<file path="config.mk">
export PLATFORM = ihp-sg13g2
export DESIGN_NAME = pdm_sample_packer
export DESIGN_NICKNAME = d
export VERILOG_FILES = /design/src/rtl/voice_pkg.sv /design/src/rtl/pdm_clk_gen.sv /design/src/rtl/pdm_sample_packer.sv
export SDC_FILE = /design/constraint.sdc
export NUM_CORES = 1
export LEC_CHECK = 0
export ABC_AREA = 0
export BUFFER_PORTS_ARGS = -buffer_cell sg13g2_buf_2
export CORE_MARGIN = 35
export CORE_UTILIZATION = 45
export DETAILED_ROUTE_END_ITERATION = 8
export PLACE_DENSITY = 0.68
export REMOVE_ABC_BUFFERS = 1
export SLEW_MARGIN = 20
export SYNTH_ARGS = -nofsm -noshare
export SYNTH_HDL_FRONTEND = slang
export SYNTH_SLANG_ARGS = --single-unit
</file>
<file path="constraint.sdc">
create_clock -name clk -period 3.25 [get_ports clk]
set_input_delay 0.325 -clock clk [delete_from_list [all_inputs] [get_ports clk]]
set_output_delay 0.325 -clock clk [all_outputs]
set_load 0.02 [all_outputs]
</file>
<file path="src/rtl/voice_pkg.sv">
// Constants and encodings shared between the PDM sample packer and the
// recording/compare controller that consumes its packed words.
package voice_pkg;

    localparam int SAMPLE_FREQ      = 10417;
    localparam int SAMPLES_PER_WORD = 4;
    localparam int CHUNKS           = 256;

    typedef enum logic [1:0] {
        DIR_IDLE    = 2'd0,
        DIR_RECORD  = 2'd1,
        DIR_COMPARE = 2'd2
    } dir_e;

endpackage

</file>
<file path="src/rtl/pdm_clk_gen.sv">
// Divides clk down to the PDM microphone clock and flags the cycle in which
// the registered mic clock has just fallen, when mic data is stable.
module pdm_clk_gen #(
    parameter int HALF_DIV = 20
) (
    input  logic clk,
    input  logic rst,
    output logic mic_clk,
    output logic tick
);

    localparam int DIV_W = (HALF_DIV > 2) ? $clog2(HALF_DIV) : 1;

    logic [DIV_W-1:0] div_reg;
    logic             mic_clk_reg;
    logic             tick_reg;
    logic             wrap;

    assign wrap = (div_reg == DIV_W'(HALF_DIV - 1));

    always_ff @(posedge clk or posedge rst) begin
        if (rst) begin
            div_reg     <= '0;
            mic_clk_reg <= 1'b0;
            tick_reg    <= 1'b0;
        end else begin
            div_reg <= wrap ? '0 : div_reg + DIV_W'(1);
            if (wrap) begin
                mic_clk_reg <= ~mic_clk_reg;
            end
            // Raised together with the 1->0 transition of the registered clock.
            tick_reg <= wrap && mic_clk_reg;
        end
    end

    assign mic_clk = mic_clk_reg;
    assign tick    = tick_reg;

endmodule

</file>
<file path="src/rtl/pdm_sample_packer.sv">
// PDM front end: counts ones per window of mic clocks into a saturating
// sample and packs four samples per word, announced with a one-cycle ram_wr.
module pdm_sample_packer
    import voice_pkg::*;
#(
    parameter int HALF_DIV = 20,
    parameter int WINDOW   = 240,
    parameter int COUNT_W  = 8,
    parameter int SAMPLE_W = 8
) (
    input  logic                               clk,
    input  logic                               rst,
    input  logic                               count_en,
    input  logic                               micData,
    output logic                               micClk,
    output logic                               micLRSel,
    output logic [SAMPLES_PER_WORD*SAMPLE_W-1:0] ram_data,
    output logic                               ram_wr
);

    localparam int SLOT_W = $clog2(SAMPLES_PER_WORD);
    localparam int WORD_W = SAMPLES_PER_WORD * SAMPLE_W;
    localparam logic [31:0] SAMPLE_MAX = 32'((64'd1 << SAMPLE_W) - 64'd1);

    logic              tick;
    logic              sync1_reg;
    logic              mic_s;
    logic [COUNT_W-1:0] ones_reg;
    logic [COUNT_W-1:0] win_reg;
    logic [SLOT_W-1:0]  slot_reg;
    logic [WORD_W-1:0]  ram_data_reg;
    logic               ram_wr_reg;
    logic [SAMPLE_W-1:0] pack_reg [SAMPLES_PER_WORD-1];
    logic [WORD_W-1:0]  word_full;
    logic [31:0]        sum;
    logic [SAMPLE_W-1:0] sample;
    logic               last_bit;
    logic               take;

    pdm_clk_gen #(
        .HALF_DIV (HALF_DIV)
    ) u_clk_gen (
        .clk     (clk),
        .rst     (rst),
        .mic_clk (micClk),
        .tick    (tick)
    );

    assign micLRSel = 1'b0;

    always_ff @(posedge clk or posedge rst) begin
        if (rst) begin
            sync1_reg <= 1'b0;
            mic_s     <= 1'b0;
        end else begin
            sync1_reg <= micData;
            mic_s     <= sync1_reg;
        end
    end

    // The closing bit is folded into the sample before saturating.
    assign sum      = 32'(ones_reg) + 32'(mic_s);
    assign sample   = (sum > SAMPLE_MAX) ? SAMPLE_W'(SAMPLE_MAX) : SAMPLE_W'(sum);
    assign last_bit = (win_reg == COUNT_W'(WINDOW - 1));
    assign take     = tick && count_en;

    genvar gi;
    generate
        for (gi = 0; gi < SAMPLES_PER_WORD - 1; gi++) begin : g_slot
            always_ff @(posedge clk or posedge rst) begin
                if (rst) begin
                    pack_reg[gi] <= '0;
                end else if (!count_en) begin
                    pack_reg[gi] <= '0;
                end else if (take && last_bit && slot_reg == SLOT_W'(gi)) begin
                    pack_reg[gi] <= sample;
                end
            end
            assign word_full[gi*SAMPLE_W +: SAMPLE_W] = pack_reg[gi];
        end
    endgenerate

    // The top slot comes straight from the sample being closed.
    assign word_full[WORD_W-1 -: SAMPLE_W] = sample;

    always_ff @(posedge clk or posedge rst) begin
        if (rst) begin
            ones_reg     <= '0;
            win_reg      <= '0;
            slot_reg     <= '0;
            ram_data_reg <= '0;
            ram_wr_reg   <= 1'b0;
        end else begin
            ram_wr_reg <= 1'b0;
            if (!count_en) begin
                ones_reg <= '0;
                win_reg  <= '0;
                slot_reg <= '0;
            end else if (tick) begin
                if (last_bit) begin
                    ones_reg <= '0;
                    win_reg  <= '0;
                    slot_reg <= slot_reg + SLOT_W'(1);
                    if (slot_reg == SLOT_W'(SAMPLES_PER_WORD - 1)) begin
                        ram_data_reg <= word_full;
                        ram_wr_reg   <= 1'b1;
                    end
                end else begin
                    ones_reg <= ones_reg + COUNT_W'(mic_s);
                    win_reg  <= win_reg + COUNT_W'(1);
                end
            end
        end
    end

    assign ram_data = ram_data_reg;
    assign ram_wr   = ram_wr_reg;

endmodule

</file>
==> metrics.txt, run 1 <==
mux contribution to synthesized area 0.0807; Synth Area per Inst 20.1 um2; status complete, but fails checks; share of the synthesized area in the top cell type 0.610; Pleak 0.460 uW; Max VDD drop 5.20 mV; Internal 1790 uW; dpl cell area 0.00717 mm2; area leader, netlist dfrbpq_1; die area 0.0370 mm2; Psw 307 uW; Finished Cell Area 0.00762 mm2; placed cells 386; total of max-cap violations 0; Pwr Density 275 mW/mm2; register bit count reported by yosys 84; Net count, final 409; Clk network pwr share 0.311; Antenna Nets Post-Route 0; clk sink count 84; hold endpoint sync1_reg$_DFF_PP0_; f_max 0.565 GHz; failing checks max-fanout violations; number of DRC markers in iteration 0 120; clock buffer depth 2; final setup violation count 0; share of cells above drive strength 1 0.147; number of CTS-inserted buffers 17; first-pass GRT wire length 17.6 mm; minimum clock period 1.77 ns; Post-Layout Cell Count 415; pin count of the biggest net entering global routing 17; hold slack 0.0809 ns; GPL Wtd Cong 0.512; I/O pins 39; CTS tree done; register share of total power 0.670; combinational power share 0.019; Initial Util 0.472; fraction of the yosys area taken by sequential cells 0.610; WP data arrival 1.99 ns; Tap Count 0; synth-to-layout area growth 13.0%; Die Wd 192 um; Final Cycle Share 0.545; vias in the first global route 2687; # rows 31; CP Class reg2reg; simple logic cell fraction of the synthesized area 0.182; setup_tns 0 ns; count of final max-slew check failures 0; diode count 0; CORE AREA 0.0143 mm2; Core Util, Final 0.534; Reg2Reg Depth 5; Hold Buf Count CTS 0; final WL 11.4 mm; Yosys warnings 1; XOR/XNOR share of the synthesized area 0.0258; Synth cell types 29; setup slack, reg-to-reg 1.48 ns; worst skew pair latency 0.33 ns; main combinational cell family by area after synthesis simple AND/OR/NAND/NOR gates; sw frac 0.146; Worst R2R End ram_data[23]$_DFFE_PP0P_; Cells after Synth 335; Die Y-Extent 192 um; Slew headroom 0.805; WHS Path Cells 1; # H-tree levels 4; Setup Buffers After CTS 0; min-delay src micData; synth cell count leaders dfrbpq_1, nand3_1, o21ai_1, mux2_1; Fillers 760; Worst Hold Class in2reg; port buffer count 37; CP Capture Type flop; most used flip-flop cell after synthesis dfrbpq_1; GR Overflow Total 0; most numerous cell in the Yosys netlist dfrbpq_1; Syn Std Cell Area 0.00675 mm2; drt drc 0; Clock transition at path regs 0.04 ns; root buffer selected by CTS buf_4; DP HPWL 8.68 mm; compound-gate portion of the synthesized area 0.0648; WP data required 3.47 ns; unrepaired setup endpoints after global routing false; gr usage total 0.0422; final hold violation count 0; drt first pass iters 4; startpoint types flop; max-fanout violation count 1; post-CTS sizing 0; via count 2691; WL per Instance 27.5 um; initial antenna violation count 0; CP Max Fanout 8; Layout Skew 0.00411 ns; worst reg2reg startpoint win_reg[0]$_DFFE_PP0P_; Largest register FFs 32; vias per cell 6.48; Slew @ Worst Pin 0.490 ns; largest cells by area after synthesis dfrbpq_1, mux2_1, nand3_1
## worst max-delay path, stage by stage (launching register included)
cell and delay [ns]:
dfrbpq_1 0.23, nand4_1 0.40, nor4_2 0.36, buf_1 0.25
buf_1 0.21, mux2_1 0.20
## worst max path at each step
| stage | endpoint | startpoint | slack (ns) |
|---|---|---|---|
| 2_1_floorplan | ram_data[0]$_DFFE_PP0P_ | win_reg[1]$_DFFE_PP0P_ | 1.07 |
| 3_3_place_gp | ram_data[31]$_DFFE_PP0P_ | win_reg[1]$_DFFE_PP0P_ | 1.61 |
| 3_5_place_dp | ram_data[23]$_DFFE_PP0P_ | win_reg[0]$_DFFE_PP0P_ | 1.51 |
| 4_1_cts | ram_data[9]$_DFFE_PP0P_ | win_reg[0]$_DFFE_PP0P_ | 1.50 |
| 5_1_grt | ram_data[23]$_DFFE_PP0P_ | win_reg[1]$_DFFE_PP0P_ | 1.36 |
| 6_report | ram_data[23]$_DFFE_PP0P_ | win_reg[0]$_DFFE_PP0P_ | 1.48 |
## layout make-up
cell class,count,area (um2),share of cell area
Sequential cell,84,4120,0.540
Multi-Input combinational cell,216,2390,0.313
Timing Repair Buffer,70,575,0.0755
Clock buffer,17,392,0.0514
Inverter,15,81.6,0.0107
Clock inverter,12,65.3,0.00857
Tie cell,1,7.26,0.000952
## power groups by stage
stage / logic [uW] / registers [uW] / clock network, uW
2_1_floorplan: 22.4 / 1420 / 0
3_3_place_gp: 39.9 / 1420 / 0
3_5_place_dp: 40.7 / 1420 / 0
4_1_cts: 40.8 / 1400 / 666
5_1_grt: 45.4 / 1400 / 705
6_report: 40.4 / 1410 / 653
## cell families (layout without fill, tap and decap cells)
kind of cell              after synthesis  after routing
DFF                                    84             84
other                                   1              1
AOI/OAI and AO/OA                      47             47
buffers and inverters                  34            114
xor gates and xnor gates               12             12
muxes                                  30             30
and+or+nand+nor                       127            127
## cell usage in the layout, fill, tap and decap left out
cell type and n:
a21o_1 1, a21oi_1 9, a22oi_1 4, and2_1 14, and4_1 1, buf_1 33, buf_2 37, buf_4 1
buf_8 16, dfrbpq_1 84, inv_1 27, mux2_1 30, nand2_1 9, nand2_2 3, nand2b_1 10, nand3_1 33
nand3b_1 6, nand4_1 13, nor2_1 15, nor2b_1 1, nor3_1 9, nor4_1 3, nor4_2 3, o21ai_1 33
or2_1 3, or3_2 1, or4_1 3, tielo 1, xnor2_1 8, xor2_1 4
## metal layers
layer / GRT usage / wire length [um] / up-vias
Metal5: 0 / 0 / -
Metal1: - / - / 1390
Metal4: 0 / 228 / 0
Metal3: 0.0722 / 5550 / 44
Metal2: 0.0993 / 5630 / 1257
## stage by stage
| step | setup WS [ns] | total power, uW |
|---|---|---|
| after floorplan | 1.07 | 1440 |
| after global placement | 1.61 | 1460 |
| after detailed placement | 1.51 | 1460 |
| after CTS | 1.50 | 2110 |
| after global routing | 1.36 | 2150 |
| final | 1.48 | 2100 |
Power figures use the tool's default switching activity.
==> inputs of run 2 (changes only) <==
ABC_AREA = 1   (was 0)
clock period = 1.64 ns   (was 3.25 ns; I/O delays follow)
==> metrics.txt, run 2 <==
Die Y-Extent 192 um (about the same); CP Capture Type flop (unchanged); Core Util, Final 0.535 (was 0.534); I/O pins 39 (unchanged); Tap Count 0 (unchanged); Setup Buffers After CTS 0 (unchanged); Reg2Reg Depth 8 (was 5); gr usage total 0.0440 (was 0.0422); Pleak 0.446 uW (was 0.460 uW); Fillers 815 (was 760); Largest register FFs 32 (unchanged); f_max 0.718 GHz (was 0.565 GHz); area of the multi-input gates 0.00213 mm2 (was 0.00239 mm2); vias in the first global route 2918 (was 2687); CP Class reg2reg (unchanged); WP data required 1.85 ns (was 3.47 ns); CORE AREA 0.0142 mm2 (was 0.0143 mm2); Initial Util 0.468 (was 0.472); # rows 31 (unchanged); minimum clock period 1.39 ns (was 1.77 ns); area leader, netlist dfrbpq_1 (unchanged); Net count, final 479 (was 409); Worst Hold Class in2reg (unchanged); sequential cell area 0.00412 mm2 (unchanged); number of CTS-inserted buffers 17 (unchanged); Hold Buf Count CTS 1 (was 0); placed cells 455 (was 386); WHS Path Cells 3 (was 1); final setup violation count 0 (unchanged); Worst R2R End pack_reg[16]$_DFFE_PP0P_ (was ram_data[23]$_DFFE_PP0P_); Yosys warnings 1 (unchanged); wl on Metal2 6.34 mm (was 5.63 mm); Slew headroom 0.875 (was 0.805); most used flip-flop cell after synthesis dfrbpq_1 (unchanged); unrepaired setup endpoints after global routing false (unchanged); DR WL Metal3 5.12 mm (was 5.55 mm); final WL 11.6 mm (was 11.4 mm); drt first pass iters 4 (unchanged); port buffer count 37 (unchanged); Synth Area per Inst 16.9 um2 (was 20.1 um2); worst reg2reg startpoint ones_reg[0]$_DFFE_PP0P_ (was win_reg[0]$_DFFE_PP0P_); leading cell types in the layout, fill and taps excluded nand2_1, dfrbpq_1, inv_1, nand3_1 (was dfrbpq_1, buf_2, nand3_1, o21ai_1, buf_1); Synth cell types 25 (was 29); diode count 0 (unchanged); root buffer selected by CTS buf_4 (unchanged); Syn Std Cell Area 0.00666 mm2 (was 0.00675 mm2); Post-Layout Cell Count 485 (was 415); largest cells by area after synthesis dfrbpq_1, nand2_1, nand3_1 (was dfrbpq_1, mux2_1, nand3_1); Internal 3550 uW (was 1790 uW); GR Overflow Total 0 (unchanged); Layout Skew 0.00390 ns (was 0.00411 ns); Slew @ Worst Pin 0.313 ns (was 0.490 ns); sw frac 0.145 (was 0.146); Metal4 wire length 165 um (was 228 um); register share of total power 0.669 (was 0.670); max-fanout violation count 1 (unchanged); fraction of the yosys area taken by sequential cells 0.618 (was 0.610); Psw 604 uW (was 307 uW); Max VDD drop 15.0 mV (was 5.20 mV); Die Wd 192 um (about the same); status complete, but fails checks (unchanged); hold slack 0.0726 ns (was 0.0809 ns); share of cells above drive strength 1 0.142 (was 0.147); post-CTS sizing 0 (unchanged); WL per Instance 24.0 um (was 27.5 um); most numerous cell in the Yosys netlist nand2_1 (was dfrbpq_1); final hold violation count 0 (unchanged); most common cell after layout, fill and taps aside nand2_1 (was dfrbpq_1); GPL Wtd Cong 0.501 (was 0.512); via count 2794 (was 2691); count of final max-slew check failures 0 (unchanged); min-delay src count_en (was micData); share of the synthesized area in the top cell type 0.618 (was 0.610); synth cell count leaders nand2_1, dfrbpq_1, nand3_1, inv_1, o21ai_1 (was dfrbpq_1, nand3_1, o21ai_1, mux2_1); vias per cell 5.76 (was 6.48); clock buffer depth 2 (unchanged); Worst Setup SP ones_reg[0]$_DFFE_PP0P_ (was win_reg[0]$_DFFE_PP0P_); clk sink count 84 (unchanged); failing checks max-fanout violations (unchanged); # H-tree levels 4 (unchanged); dpl cell area 0.00713 mm2 (was 0.00717 mm2); die area 0.0367 mm2 (was 0.0370 mm2); setup slack, reg-to-reg 0.25 ns (was 1.48 ns); hold endpoint win_reg[2]$_DFFE_PP0P_ (was sync1_reg$_DFF_PP0_); register bit count reported by yosys 84 (unchanged); drt drc 0 (unchanged); Finished Cell Area 0.00761 mm2 (was 0.00762 mm2); total of max-cap violations 0 (unchanged); Antenna Nets Post-Route 0 (unchanged); worst skew pair latency 0.33 ns (about the same); combinational power share 0.021 (was 0.019); pin count of the biggest net entering global routing 17 (unchanged); Pwr Density 546 mW/mm2 (was 275 mW/mm2); Clk network pwr share 0.310 (was 0.311); initial antenna violation count 0 (unchanged); Clock transition at path regs 0.04 ns (about the same); WP data arrival 1.61 ns (was 1.99 ns); CTS tree done (unchanged); overall power 4160 uW (was 2100 uW); DP HPWL 8.93 mm (was 8.68 mm); number of DRC markers in iteration 0 90 (was 120); first-pass GRT wire length 18.5 mm (was 17.6 mm); Final Cycle Share 0.849 (was 0.545); synth-to-layout area growth 14.2% (was 13.0%); startpoint types flop (unchanged); Cells after Synth 395 (was 335); CP Max Fanout 8 (unchanged)
[run 2: changes by cell type after synthesis, sizes merged, moves of 5 or more]
cell / change
nand3: +19
buf: -5
mux2: -30
nand3b: -6
nand2: +89
nand2b: -5
and2: -14
inv: +35
a21oi: -5
nand4: -12
o21ai: +6
[run 2: worst max path at each step]
stage / end / depth (start not counted)
floorplan: ram_data[0]$_DFFE_PP0P_ / 8
global placement: ram_data[12]$_DFFE_PP0P_ / 10
detailed placement: pack_reg[20]$_DFFE_PP0P_ / 8
CTS: pack_reg[20]$_DFFE_PP0P_ / 8
global route: pack_reg[9]$_DFFE_PP0P_ / 8
finish: pack_reg[16]$_DFFE_PP0P_ / 8
[run 2: cells by family after synthesis]
group           after synthesis  synth area share
simple gates                192             0.239
flops                        84             0.618
buf+inv                      64            0.0613
compound gates               46            0.0637
xor+xnor                      8            0.0174
other cells                   1           0.00109
[run 2: worst max-delay path: stages (launching register included)]
cell and delay, ns:
dfrbpq_1 0.21, nand2_1 0.09, nor3_1 0.13, nand3_1 0.14
nor2b_1 0.08, nand3_1 0.24, nand2b_1 0.21, nand3_1 0.13
nand2_1 0.05
[run 2: area by class of cell]
cell class              count  area share
repair buffers             75      0.0820
inverters                  50      0.0360
flip-flops and latches     84       0.541
clock inverters            12     0.00859
tie cells                   1    0.000954
multi-input cells         246       0.280
clock buffers              17      0.0515
[run 2: metrics by stage]
stage                     TNS, ns  worst slack, ns
after floorplan            -29.19           -0.449
after global placement          0            0.308
after detailed placement        0            0.266
after CTS                       0            0.257
after global routing            0           0.0957
final                           0            0.248
[run 2: per-layer routing]
metal   share of wire  vias to the layer above  global-route usage
Metal5              0                        -                   0
Metal4          0.014                        0                   0
Metal3           0.44                       36              0.0701
Metal2           0.55                     1246               0.110
Metal1              -                     1512                   -
[run 2: power groups by stage]
stage               sequential (uW)  clock (uW)  combinational, uW
global placement               2810           0               82.0
floorplan                      2820           0               44.2
finish                         2780        1290               85.5
detailed placement             2810           0               84.1
global route                   2780        1400               96.5
CTS                            2780        1330               86.4
==> inputs of run 3 (changes only) <==
ABC_AREA = 0   (was 1)
PLACE_DENSITY = 0.7   (was 0.68)
clock period = 1.2 ns   (was 1.64 ns; I/O delays follow)
==> metrics.txt, run 3 (same netlist as run 1, synthesis figures left out) <==
combinational power share 0.022 (was 0.021); failing checks max-fanout violations (unchanged); port buffer count 37 (unchanged); DP HPWL 9.14 mm (was 8.93 mm); # rows 31 (unchanged); critical path, cell by cell nand4_1 > buf_4 > nor4_2 > buf_2 > mux2_1 > and2_1 (was nand2_1 > nor3_1 > nand3_1 > nor2b_1 > nand3_1 > nand2b_1 > nand3_1 > nand2_1); Die Wd 192 um (about the same); Net count, final 446 (was 479); diode count 0 (unchanged); most common cell after layout, fill and taps aside dfrbpq_1 (was nand2_1); number of CTS-inserted buffers 17 (unchanged); clk sink count 84 (unchanged); Slew @ Worst Pin 0.281 ns (was 0.313 ns); drt first pass iters 5 (was 4); Antenna Nets Post-Route 0 (unchanged); share of cells above drive strength 1 0.204 (was 0.142); WP data arrival 1.35 ns (was 1.61 ns); Clk network pwr share 0.308 (was 0.310); drt drc 0 (unchanged); Die Y-Extent 192 um (about the same); die area 0.0370 mm2 (was 0.0367 mm2); Clock transition at path regs 0.03 ns (was 0.04 ns); first-pass GRT wire length 18.2 mm (was 18.5 mm); max incr delay on CP 0.20 ns (was 0.24 ns); # H-tree levels 4 (unchanged); WL per Instance 26.4 um (was 24.0 um); CTS tree done (unchanged); Slew headroom 0.888 (was 0.875); worst skew pair latency 0.33 ns (about the same); Layout Skew 0.00393 ns (was 0.00390 ns); final WL 11.9 mm (was 11.6 mm); CP Max Fanout 7 (was 8); Finished Cell Area 0.00805 mm2 (was 0.00761 mm2); final hold violation count 0 (unchanged); via count 2779 (was 2794); final setup violation count 0 (unchanged); count of final max-slew check failures 0 (unchanged); overall power 5680 uW (was 4160 uW); vias in the first global route 2773 (was 2918); worst path bufs/invs 2 (was 0); Top delay family on crit path simple AND/OR/NAND/NOR gates (unchanged); CP Class reg2reg (unchanged); hold slack 0.0871 ns (was 0.0726 ns); Max VDD drop 13.2 mV (was 15.0 mV); CP Capture Type flop (unchanged); minimum clock period 1.13 ns (was 1.39 ns); Pwr Density 706 mW/mm2 (was 546 mW/mm2); leading cell types in the layout, fill and taps excluded dfrbpq_1, buf_2, buf_1, nand3_1, o21ai_1 (was nand2_1, dfrbpq_1, inv_1, nand3_1); sw frac 0.143 (was 0.145); Initial Util 0.472 (was 0.468); f_max 0.883 GHz (was 0.718 GHz); Tap Count 0 (unchanged); vias per cell 6.15 (was 5.76); total of max-cap violations 0 (unchanged); status complete, but fails checks (unchanged); CORE AREA 0.0143 mm2 (was 0.0142 mm2); Core Util, Final 0.563 (was 0.535); register share of total power 0.670 (was 0.669); startpoint types flop (unchanged); pin count of the biggest net entering global routing 17 (unchanged); gr usage total 0.0432 (was 0.0440); Worst Hold Class in2reg (unchanged); clock buffer depth 2 (unchanged); synth-to-layout area growth 19.3% (was 14.2%); number of DRC markers in iteration 0 86 (was 90); GPL Wtd Cong 0.517 (was 0.501); GR Overflow Total 0 (unchanged); max-fanout violation count 1 (unchanged); I/O pins 39 (unchanged); dpl cell area 0.00746 mm2 (was 0.00713 mm2); Internal 4860 uW (was 3550 uW); Largest register FFs 32 (unchanged); WP data required 1.42 ns (was 1.85 ns); root buffer selected by CTS buf_4 (unchanged); Psw 815 uW (was 604 uW); Pleak 0.439 uW (was 0.446 uW); Final Cycle Share 0.944 (was 0.849); initial antenna violation count 0 (unchanged); slowest CP cell dfrbpq_2 (was nand3_1)
## run 3: cell types whose count changed in the layout (fill, tap and decap cells not counted), sizes merged, moves of 6 or more
cell and delta:
nand2 -89, inv -35, buf +32, mux2 +30, nand3 -19, and2 +14
nand4 +12, nand3b +6, o21ai -6
## run 3: layout make-up
cell class / instances / area, um2
fill: 735 / 6240
sequential: 84 / 4120
multi-input combinational: 216 / 2420
timing repair buffer: 107 / 962
clock buffer: 17 / 392
inverter: 15 / 81.6
clock inverter: 12 / 65.3
tie: 1 / 7.26
## run 3: metrics by stage
step | TNS (ns) | cells | worst slack [ns]
finish | 0 | 452 | 0.0675
global placement | 0 | 414 | 0.0226
detailed placement | 0 | 415 | 0.00323
floorplan | -84.42 | 316 | -0.976
global route | -0.0345 | 452 | -0.0273
CTS | 0 | 446 | 0.0102
## run 3: power by group through the flow
stage,Combinational (uW),Clock (uW),Sequential (uW)
floorplan,60.6,0,3850
detailed placement,122,0,3840
CTS,126,1790,3800
global placement,119,0,3840
finish,127,1750,3800
global route,141,1900,3800
## run 3: final timing paths
| kind | startpoint | endpoint | slack [ns] | cells past startpoint |
|---|---|---|---|---|
| min in group asynchronous | rst | u_clk_gen.mic_clk$_DFFE_PP0P_ | 0.11 | 2 |
| setup / recovery | win_reg[2]$_DFFE_PP0P_ | pack_reg[7]$_DFFE_PP0P_ | 0.07 | 6 |
| setup reg to reg | win_reg[2]$_DFFE_PP0P_ | pack_reg[7]$_DFFE_PP0P_ | 0.07 | 6 |
| hold reg to reg | sync1_reg$_DFF_PP0_ | mic_s$_DFF_PP0_ | 0.19 | 0 |
| max in group asynchronous | rst | ram_data[10]$_DFFE_PP0P_ | 0.53 | 5 |
| hold / removal | count_en | win_reg[2]$_DFFE_PP0P_ | 0.09 | 3 |
## run 3: what timing repair did
| action | CTS | global route |
|---|---|---|
| setup endpoints to repair | 3 | 48 |
| cloned | 0 | 0 |
| hold endpoints to repair | 1 | 0 |
| hold buffers | 1 | 0 |
| pin swaps | 2 | 6 |
| gates resized for setup | 0 | 17 |
| setup buffers | 1 | 6 |
## run 3: tightest hold or removal path, delay by kind of cell
family	cells	cell delay [ns]
buffers and inverters	2	0.19
and+or+nand+nor	1	0.07
## run 3: routing by layer
metal   share of wire  global-route usage  routed length (um)
Metal3           0.45              0.0721                5370
Metal2           0.53               0.104                6320
Metal4          0.020                   0                 236
Metal5              0                   0                   0
